`config.mk`:
```
export PLATFORM = asap7
export DESIGN_NAME = rf_access_arbiter
export DESIGN_NICKNAME = d
export VERILOG_FILES = /design/src/rtl/rf_access_arbiter.sv
export SDC_FILE = /design/constraint.sdc
export NUM_CORES = 1
export LEC_CHECK = 0
export BUFFER_PORTS_ARGS = -buffer_cell BUFx4_ASAP7_75t_R
export CAP_MARGIN = 5
export CELL_PAD_IN_SITES_DETAIL_PLACEMENT = 0
export CELL_PAD_IN_SITES_GLOBAL_PLACEMENT = 2
export CORE_ASPECT_RATIO = 0.5
export CORE_UTILIZATION = 35
export CORNER = WC
export DETAILED_ROUTE_END_ITERATION = 10
export HOLD_SLACK_MARGIN = 10.0
export PLACE_DENSITY_LB_ADDON = 0.1
export SLEW_MARGIN = 20
export SYNTH_ARGS = -nofsm -noshare
export SYNTH_HDL_FRONTEND = slang
export SYNTH_SLANG_ARGS = --single-unit
```
`constraint.sdc`:
```
# times in ps, capacitances in fF
create_clock -name clk -period 914 [get_ports clk]
set_input_delay 0 -clock clk [delete_from_list [all_inputs] [get_ports clk]]
set_output_delay 0 -clock clk [all_outputs]
set_load 5 [all_outputs]
```
`src/rtl/rf_access_arbiter.sv`:
```
// Two-requester arbiter for the register file write port and read port 1.
// Core has priority; a saturating starve counter lets debug win one tie.
module rf_access_arbiter #(
   parameter int DATA_W       = 8,
   parameter int ADDR_W       = 3,
   parameter int STARVE_LIMIT = 4
) (
   input  logic              clk,
   input  logic              rst_n,
   input  logic              core_req_valid,
   input  logic              core_req_write,
   input  logic [ADDR_W-1:0] core_req_addr,
   input  logic [DATA_W-1:0] core_req_wdata,
   output logic              core_req_ready,
   output logic              core_rsp_valid,
   output logic [DATA_W-1:0] core_rsp_rdata,
   input  logic              dbg_req_valid,
   input  logic              dbg_req_write,
   input  logic [ADDR_W-1:0] dbg_req_addr,
   input  logic [DATA_W-1:0] dbg_req_wdata,
   output logic              dbg_req_ready,
   output logic              dbg_rsp_valid,
   output logic [DATA_W-1:0] dbg_rsp_rdata,
   output logic              rf_reg_write,
   output logic [ADDR_W-1:0] rf_write_addr,
   output logic [DATA_W-1:0] rf_write_data,
   output logic [ADDR_W-1:0] rf_read_addr1,
   input  logic [DATA_W-1:0] rf_read_data1,
   output logic              dbg_starved
);

   localparam int STAGES = 1;
   localparam int CNT_W  = $clog2(STARVE_LIMIT + 1);
   localparam logic [CNT_W-1:0] LIMIT = CNT_W'(STARVE_LIMIT);

   typedef struct packed {
      logic              src;
      logic              wr;
      logic [ADDR_W-1:0] addr;
      logic [DATA_W-1:0] wdata;
   } req_t;

   logic [CNT_W-1:0] starve_cnt;
   logic             starved;
   logic             dbg_win;
   logic [STAGES:0]  vld_pipe;
   req_t             acc;
   logic             ex_src;
   logic             ex_wr;

   assign starved     = (starve_cnt == LIMIT);
   assign dbg_starved = starved;

   // Debug takes the port when alone, or on a tie once it has starved.
   assign dbg_win        = dbg_req_valid & (~core_req_valid | starved);
   assign core_req_ready = rst_n & core_req_valid & ~dbg_win;
   assign dbg_req_ready  = rst_n & dbg_win;
   assign vld_pipe[0]    = core_req_ready | dbg_req_ready;

   always_comb begin
      acc = '{src: 1'b0, wr: core_req_write, addr: core_req_addr, wdata: core_req_wdata};
      if (dbg_win)
         acc = '{src: 1'b1, wr: dbg_req_write, addr: dbg_req_addr, wdata: dbg_req_wdata};
   end

   always_ff @(posedge clk or negedge rst_n) begin
      if (!rst_n) begin
         starve_cnt <= '0;
      end else if (dbg_req_valid & ~dbg_req_ready) begin
         if (!starved) starve_cnt <= starve_cnt + CNT_W'(1);
      end else begin
         starve_cnt <= '0;
      end
   end

   // Execute stage: rf ports are driven straight from flops.
   always_ff @(posedge clk or negedge rst_n) begin
      if (!rst_n) begin
         vld_pipe[STAGES:1] <= '0;
         ex_src             <= 1'b0;
         ex_wr              <= 1'b0;
         rf_reg_write       <= 1'b0;
         rf_write_addr      <= '0;
         rf_write_data      <= '0;
         rf_read_addr1      <= '0;
      end else begin
         vld_pipe[STAGES:1] <= vld_pipe[STAGES-1:0];
         rf_reg_write       <= vld_pipe[0] & acc.wr;
         if (vld_pipe[0]) begin
            ex_src <= acc.src;
            ex_wr  <= acc.wr;
         end
         if (vld_pipe[0] & acc.wr) begin
            rf_write_addr <= acc.addr;
            rf_write_data <= acc.wdata;
         end
         if (vld_pipe[0] & ~acc.wr)
            rf_read_addr1 <= acc.addr;
      end
   end

   // Response stage: rdata holds after the pulse; write acks return zero.
   always_ff @(posedge clk or negedge rst_n) begin
      if (!rst_n) begin
         core_rsp_valid <= 1'b0;
         dbg_rsp_valid  <= 1'b0;
         core_rsp_rdata <= '0;
         dbg_rsp_rdata  <= '0;
      end else begin
         core_rsp_valid <= vld_pipe[STAGES] & ~ex_src;
         dbg_rsp_valid  <= vld_pipe[STAGES] & ex_src;
         if (vld_pipe[STAGES] & ~ex_src)
            core_rsp_rdata <= ex_wr ? '0 : rf_read_data1;
         if (vld_pipe[STAGES] & ex_src)
            dbg_rsp_rdata <= ex_wr ? '0 : rf_read_data1;
      end
   end

endmodule

```
Word-level counts from Yosys, hierarchy flattened --
Cells that the tools add are included.
Word-level totals: output and inout port bits 36, flip-flop bits (word level) 39, input port bits 36
Operators by class: bitwise logic cells 16, mux-type cells 4, equal/unequal tests 2, add/sub/neg operators 1
Operators by type and width (count):
- 13-bit 2-to-1 mux | 1
- 1-bit bitwise AND | 9
- 8-bit 2-to-1 mux | 1
- 3-bit 2-to-1 mux | 2
- 1-bit inverter | 5
- 3-bit by 1-bit adder with 3-bit output (second input constant) | 1
- 3-bit equality test (second input constant) | 1
- 2-bit inequality test (second input constant) | 1
- 1-bit OR | 2

Depth between registers and ports, before layout --
Gate-level depths: netlist of the first run.
depth after elaboration 7, mapped depth 6, mapped depth without buffers 5

Worst setup path before layout of the first run --
OpenSTA, ideal clock, no wires.
path kind register to register, start point register starve_cnt[0], end point register rf_write_addr[0], required time 879.7 ps, slack 527.1 ps, stages on the path, launching flop included 7, data arrival time 352.6 ps, cell sequence DFFASRHQNx1 NAND2x1 OR3x1 AND4x2 BUFx3 AO22x1 AO21x2
Between the ends: word-level cells in the longest chain between the ends 7, elaborated cells on any way between the ends 9, classes of those cells eq/ne: 1; mux: 1; bitwise: 7
Ends and longest elaborated chain:
- from (decl) | line 43 | logic [CNT_W-1:0] starve_cnt;
- from (signal assigned) | line 70 | if (!starved) starve_cnt <= starve_cnt + CNT_W'(1);
- 3-bit equality test (*) | line 51 | assign starved = (starve_cnt == LIMIT);
- 1-bit OR (*) | line 55 | assign dbg_win = dbg_req_valid & (~core_req_valid | starved);
- 1-bit bitwise AND (*) | line 55
- 1-bit inverter | line 56 | assign core_req_ready = rst_n & core_req_valid & ~dbg_win;
- 1-bit bitwise AND | line 56
- 1-bit OR | line 58 | assign vld_pipe[0] = core_req_ready | dbg_req_ready;
- 1-bit bitwise AND | line 93 | if (vld_pipe[0] & acc.wr) begin
- to (signal assigned) | line 94 | rf_write_addr <= acc.addr;
- to (decl) | line 25 | output logic [ADDR_W-1:0] rf_write_addr,
Mark *: on every way between the ends. The rest lies on a longest branch, timed or not. A chain may end at the register's enable or synchronous reset.

Final worst setup path of the first run --
start point register starve_cnt[0], end point register rf_write_data[3]
Between the ends: word-level cells in the longest chain between the ends 7, elaborated cells on any way between the ends 9, classes of those cells eq/ne: 1; mux: 1; bitwise: 7
Ends and longest elaborated chain:
- 3-bit equality test (*) | line 51
- 1-bit OR (*) | line 55
- 1-bit bitwise AND (*) | line 55
- 1-bit inverter | line 56
- 1-bit bitwise AND | line 56
- 1-bit OR | line 58
- 1-bit bitwise AND | line 93
- to (signal assigned) | line 95 | rf_write_data <= acc.wdata;
- to (decl) | line 26 | output logic [DATA_W-1:0] rf_write_data,
Marked as above.

==> summary.txt, run 1 <==
Outcome
  • Status: completed

Layout
  • Commonest non-fill, non-tap cell in the layout: BUFx4
  • Fin util: 0.546
  • Area of the multi-input gates: 9.23 um^2
  • ANT cells: 0
  • Most frequent cells in the layout: BUFx4, INVx1, BUFx2
  • Share of cells above drive strength 1: 0.434
  • Final nets: 368
  • Area delta synth->final: 50.4%
  • Register area: 14.8 um^2
  • Filler instances: 413

Critical path
  • Reg-to-Reg Start: starve_cnt[0]
  • FF-to-FF path depth: 5
  • Flop2flop setup slack: 482 ps
  • Crit Path Class: reg -> reg
  • Crit path launch type: flip-flop
  • Worst Path Arrival: 505 ps
  • Data required, critical path: 988 ps
  • Critical path endpoint category: flip-flop
  • R2R Path End: rf_write_data[3]
  • Critical-path maximum fanout: 12

Placement
  • Port buffer count: 71
  • GPL Wtd Cong: 0.498
  • Post-DP HPWL: 390 um

Timing
  • Clk_skew: 4.97 ps
  • RSZ-0062 raised after global routing: no
  • Period utilization: 0.472
  • Fin. Hold Viols: 0
  • Fin. max-slew vios: 0
  • Fmax achieved: 2320 MHz
  • Crit path time final: 432 ps
  • Worst Tran Pin Value: 227 ps
  • Setup-failing EPs final: 0
  • Relative slew margins: 0.290
  • Setup_tns: 0 ps

Logic synthesis
  • Area leader, netlist: DFFASRHQNx1
  • Seq/Total Area, Yosys: 0.560
  • Post-Syn Area: 26.4 um^2
  • Distinct cells, synth: 21
  • Top-area cell type share of the netlist area: 0.560
  • Syn Inst Count: 181
  • Syn avg cell area: 0.146 um^2
  • Synth warnings: 1
  • Synth Register Bits: 39
  • Synth top area cells: DFFASRHQNx1, AO21x1, AO22x1

Clock network
  • Root Driver: BUFx4
  • Clk buf depth: 2
  • CTS tree: done
  • Number of CTS-inserted buffers: 5
  • Worst-skew pair later-pin latency: 79 ps
  • Clock edge transition at the registers on the reported setup and hold paths: 34 ps
  • Max H-tree Level: 2
  • Clock Sink Count: 39

GRT
  • Largest net degree at the start of global routing: 40
  • First-pass GRT wire length: 931 um
  • Remaining Overflow, GRT: 0
  • Vias in the first global route: 2141
  • GRT Total Usage: 0.0618

Floorplanning
  • Std-Cell Rows: 22
  • Initial core utilization: 0.363
  • Core area: 72.8 um^2
  • Die ar.: 116 um^2
  • Die H: 8.14 um
  • Die W: 14.3 um
  • IO Pins: 72

Pwr
  • Peak supply drop: 0.000892 V
  • Power density cells: 2770 nW/um^2
  • LEAKAGE: 438 nW

Detailed routing
  • Vias: 2045
  • Drt drc: 0
  • Routed WL: 549 um
  • Vias/cell: 5.44
  • WL/cell: 1.46 um
  • Initial drt markers: 16
  • Drt first pass iters: 2
  • Antenna Violating Nets Remaining: 0

Worst hold path
  • Hold WC Path Type: in -> async

Job
  • Number of max-cap violations: 0
## registers in the layout, indices dropped and copies added (netlist names)
signal / count
ex_src: 1
core_rsp_valid: 1
dbg_rsp_rdata: 8
ex_wr: 1
starve_cnt: 3
rf_write_addr: 3
rf_read_addr1: 3
core_rsp_rdata: 8
rf_write_data: 8
rf_reg_write: 1
vld_pipe: 1
dbg_rsp_valid: 1
## routing by layer
layer,vias up,part of all wire,GRT usage,wire length (um)
M7,-,0,0,0
M6,0,0,0,0
M5,0,0.051,0.0242,28
M4,33,0.12,0.0367,64
M3,126,0.44,0.114,243
M2,1051,0.39,0.131,213
M1,835,-,-,-
## timing repair
action / CTS / global route
hold buffers: 40 / 0
hold endpoints to repair: 75 / 0
setup buffers: 0 / 0
## critical path, stage by stage, from the launching register on
cell and delay, ps:
DFFASRHQNx1 126, NAND2x1 51, OR3x1 43, AND4x2 79
NOR2x1 70, AO21x2 56
## cell usage after synthesis
cell          n
AND2x2       10
AND3x1        4
AND3x2        1
AND4x1        2
AND4x2        1
AO21x1       21
AO21x2       10
AO22x1       14
AO32x1        1
BUFx2         2
BUFx3         1
BUFx6f        2
DFFASRHQNx1  39
INVx1        42
NAND2x1       3
NOR2x1       20
OA21x2        3
OAI21x1       1
OR3x1         2
TIEHIx1       1
XOR2x2        1
## logic make-up (layout without fill, tap and decap cells)
| family | after synthesis | in the layout | share of synthesized area |
|---|---|---|---|
| xor gates and xnor gates | 1 | 1 | 0.00607 |
| other | 1 | 39 | 0.00166 |
| DFF | 39 | 39 | 0.560 |
| and+or+nand+nor | 43 | 43 | 0.145 |
| AOI/OAI and AO/OA | 50 | 50 | 0.198 |
| buffers and inverters | 47 | 160 | 0.0894 |
## how the worst max path moves through the flow
stage,startpoint,endpoint,depth (start not counted)
after floorplan,starve_cnt[0],rf_write_addr[0],6
after global placement,starve_cnt[0],rf_write_data[1],5
after detailed placement,starve_cnt[0],rf_write_data[3],5
after CTS,starve_cnt[0],rf_write_data[3],5
after global routing,starve_cnt[0],rf_write_data[3],5
final,starve_cnt[0],rf_write_data[3],5
## layout make-up
type / instances / share of cell area
Sequential cell: 39 / 0.372
Clock inverter: 1 / 0.00183
Multi-Input combinational cell: 94 / 0.232
Tie cell: 39 / 0.0429
Clock buffer: 6 / 0.0147
Tap cell: 44 / 0.0323
Timing Repair Buffer: 111 / 0.258
Inverter: 42 / 0.0462
## report_power, final
group | internal (W) | switching (W) | total (W) | leakage (nW)
Combinational | 0.0000221 | 0.0000233 | 0.0000457 | 343
Clock | 0.00000893 | 0.0000121 | 0.0000210 | 10.3
Sequential | 0.0000390 | 0.00000403 | 0.0000431 | 84.4
## per-stage QoR
stage | worst slack, ps | instance area [um^2] | power (W) | instances | hold WS (ps)
after floorplan | 527 | 28.1 | 0.0000711 | 219 | -28.2
after global placement | 487 | 36.1 | 0.0000876 | 329 | 41.4
after detailed placement | 480 | 36.1 | 0.0000877 | 329 | 41.9
after CTS | 480 | 39.7 | 0.000111 | 376 | 10.9
after global routing | 468 | 39.7 | 0.000114 | 376 | 10.4
final | 482 | 39.7 | 0.000110 | 376 | 8.58
No activity file was read; power rests on OpenSTA's default activity.
==> run 2: changes to the inputs <==
--- a/config.mk
+++ b/config.mk
@@ -10,7 +10,7 @@
 export CELL_PAD_IN_SITES_DETAIL_PLACEMENT = 0
 export CELL_PAD_IN_SITES_GLOBAL_PLACEMENT = 2
 export CORE_ASPECT_RATIO = 0.5
-export CORE_UTILIZATION = 35
+export CORE_UTILIZATION = 29
 export CORNER = WC
 export DETAILED_ROUTE_END_ITERATION = 10
 export HOLD_SLACK_MARGIN = 10.0
==> constraint.sdc (replaced) <==
# times in ps, capacitances in fF
create_clock -name clk -period 360 [get_ports clk]
set_input_delay 0 -clock clk [delete_from_list [all_inputs] [get_ports clk]]
set_output_delay 0 -clock clk [all_outputs]
set_load 5 [all_outputs]
==> run 2 against run 1 <==
The run now ends with setup timing unresolved; cell count rose by 15%; design area rose by 12%; clock-buffer cell count did not move; combinational power rose to 2.8 times the previous value; sequential power rose to 2.5 times the previous value.
==> summary.txt, run 2 (same netlist as run 1, synthesis figures left out) <==
Placement
  • Post-DP HPWL: 417 um (+7.0%)
  • Port buffer count: 71 (unchanged)
  • Pre-CTS setup slack: -2.10 ps (-482 ps)
  • Post-DP Area: 37.4 um^2 (+3.5%)
  • GPL Wtd Cong: 0.537 (+8.0%)

Clock network
  • Root Driver: BUFx4
  • Clock edge transition at the registers on the reported setup and hold paths: 35 ps (+2 ps)
  • Worst-skew pair later-pin latency: 81 ps (+2 ps)
  • Max H-tree Level: 2 (unchanged)
  • Clock Sink Count: 39 (unchanged)
  • CTS tree: done
  • Clk buf depth: 2 (unchanged)
  • Number of CTS-inserted buffers: 5 (unchanged)

Layout
  • Commonest non-fill, non-tap cell in the layout: BUFx2
  • ANT cells: 0 (unchanged)
  • Most frequent cells in the layout: BUFx2, BUFx4, INVx1
  • Area delta synth->final: 68.8%
  • Design Area, Final: 44.6 um^2 (+12%)
  • Biggest regs: core_rsp_rdata (8), dbg_rsp_rdata (8), rf_write_data (8)
  • Final nets: 421 (+14%)
  • Share of cells above drive strength 1: 0.554 (+0.121)

Outcome
  • Status: finished, violations left
  • Failing checks: setup timing

Timing
  • Setup-failing EPs final: 17 (+17)
  • Relative slew margins: 0.575 (+0.286)
  • RSZ-0062 raised after global routing: yes
  • Crit path time final: 380 ps (-51.8 ps)
  • Fin. Hold Viols: 0 (unchanged)
  • Fin. max-slew vios: 0 (unchanged)
  • Worst Tran Pin Value: 136 ps (-91.5 ps)
  • Clk_skew: 5.06 ps (+0.0916 ps)
  • Fmax achieved: 2630 MHz (+14%)
  • Period utilization: 1.06 (+0.583)
  • Final Worst Setup Slack: -20.0 ps (-502 ps)

Detailed routing
  • Drt first pass iters: 2 (unchanged)
  • Vias: 2324 (+14%)
  • WL/cell: 1.49 um (+1.9%)
  • Antenna Violating Nets Remaining: 0 (unchanged)
  • Routed WL: 646 um (+18%)
  • Vias/cell: 5.35 (-1.5%)
  • Initial drt markers: 24 (+8)
  • Drt drc: 0 (unchanged)

Pwr
  • Power density cells: 6600 nW/um^2 (+140%)
  • Int Power: 0.000187 W (+170%)
  • Peak supply drop: 0.00145 V (+63%)
  • Flop pwr share: 0.369 (-0.023)
  • Sw Pwr: 0.000107 W (+170%)
  • Clk pwr share: 0.195 (+0.003)
  • Sw Share: 0.363 (+0.00462)
  • Power share of the combinational group: 0.437 (+0.021)
  • LEAKAGE: 521 nW (+19%)

Floorplanning
  • IO Pins: 72 (unchanged)
  • Std-Cell Rows: 24 (+9.1%)
  • Die ar.: 136 um^2 (+17%)
  • Die W: 15.5 um (+8.5%)
  • Core area: 87.1 um^2 (+20%)
  • Initial core utilization: 0.303 (-0.0596)
  • Die H: 8.75 um (+7.4%)

GRT
  • Vias in the first global route: 2350 (+9.8%)
  • Largest net degree at the start of global routing: 30 (-25%)
  • GRT Total Usage: 0.0609 (-0.000852)
  • Remaining Overflow, GRT: 0 (unchanged)
  • First-pass GRT wire length: 1.06 mm (+13%)

Critical path
  • Crit Path Class: reg -> reg
  • FF-to-FF path depth: 7 (+2)
  • Critical path, cell by cell: BUFx3 -> NAND2x2 -> OR3x1 -> AND4x2 -> BUFx3 -> AO22x2 -> AO21x2
  • Crit path launch type: flip-flop
  • CP bufs+invs: 2 (+2)
  • Flop2flop setup slack: -20 ps (-502 ps)
  • Slowest stage cell on the critical path: DFFASRHQNx1
  • R2R Path End: rf_write_addr[1]
  • Cell mode on critical path: BUFx3
  • Reg-to-Reg Start: starve_cnt[1]
  • Delay of the slowest critical-path stage: 97 ps (-29 ps)
  • Worst Path Arrival: 432 ps (-73 ps)
  • Critical-path maximum fanout: 4 (-8)
  • CP delay by family, top: simple AND/OR/NAND/NOR gates
  • Critical path endpoint category: flip-flop
  • Data required, critical path: 412 ps (-575 ps)

Job
  • Number of max-cap violations: 0 (unchanged)

Worst hold path
  • Hold WC Path Type: in -> async
-- run 2: worst max-delay path by stage --
stage                             start                to  cells past startpoint
after global placement    starve_cnt[1]      rf_reg_write                      6
after floorplan           starve_cnt[0]  rf_write_addr[0]                      6
final                     starve_cnt[1]  rf_write_addr[1]                      7
after CTS                 starve_cnt[1]    core_req_ready                      6
after global routing      starve_cnt[1]    core_req_ready                      6
after detailed placement  starve_cnt[0]  rf_write_data[7]                      6
-- run 2: per-layer routing --
layer | vias to the layer above | GRT usage | wire (um)
M2 | 1214 | 0.126 | 256
M7 | - | 0 | 0
M6 | 0 | 0 | 0
M1 | 945 | - | -
M3 | 125 | 0.110 | 290
M5 | 0 | 0.0259 | 36
M4 | 40 | 0.0379 | 63
-- run 2: worst register-to-register path, stage delays in order (launching register included) --
cell	delay (ps)
DFFASRHQNx1	97
BUFx3	40
NAND2x2	19
OR3x1	35
AND4x2	69
BUFx3	36
AO22x2	32
AO21x2	23
-- run 2: area by class of cell --
| cell class | count | area (um^2) |
|---|---|---|
| clock buffers | 6 | 0.583 |
| clock inverters | 2 | 0.146 |
| fillers | 473 | 42.5 |
| inverters | 42 | 1.87 |
| multi-input cells | 95 | 9.72 |
| flip-flops and latches | 39 | 14.8 |
| well taps | 48 | 1.40 |
| tie cells | 39 | 1.71 |
| repair buffers | 163 | 14.4 |
-- run 2: metrics by stage --
stage               cells  setup TNS, ps  total power [W]  hold WS, ps  utilization
floorplan             219           -136         0.000180        -28.2            -
global placement      346              0         0.000225         15.1        0.429
detailed placement    346          -18.2         0.000225         15.4        0.429
CTS                   423           -160         0.000295         10.1        0.500
global route          434           -474         0.000306         10.3        0.512
finish                434           -215         0.000294         12.7        0.512
-- run 2: repair_timing --
action                                  4_1_cts  5_1_grt
pin swaps                                     6        4
hold buffers                                 59       10
hold endpoints to repair                     75       10
setup buffers                                 8        1
resized for setup                            19       10
endpoints found under the setup margin       13       20
gates cloned                                  2        0
-- run 2: power groups by stage --
stage | Combinational [W] | Sequential (W) | Clock, W
2_1_floorplan | 0.0000703 | 0.000110 | 0
3_3_place_gp | 0.000114 | 0.000111 | 0
3_5_place_dp | 0.000114 | 0.000111 | 0
4_1_cts | 0.000127 | 0.000109 | 0.0000596
5_1_grt | 0.000134 | 0.000110 | 0.0000621
6_report | 0.000129 | 0.000109 | 0.0000574
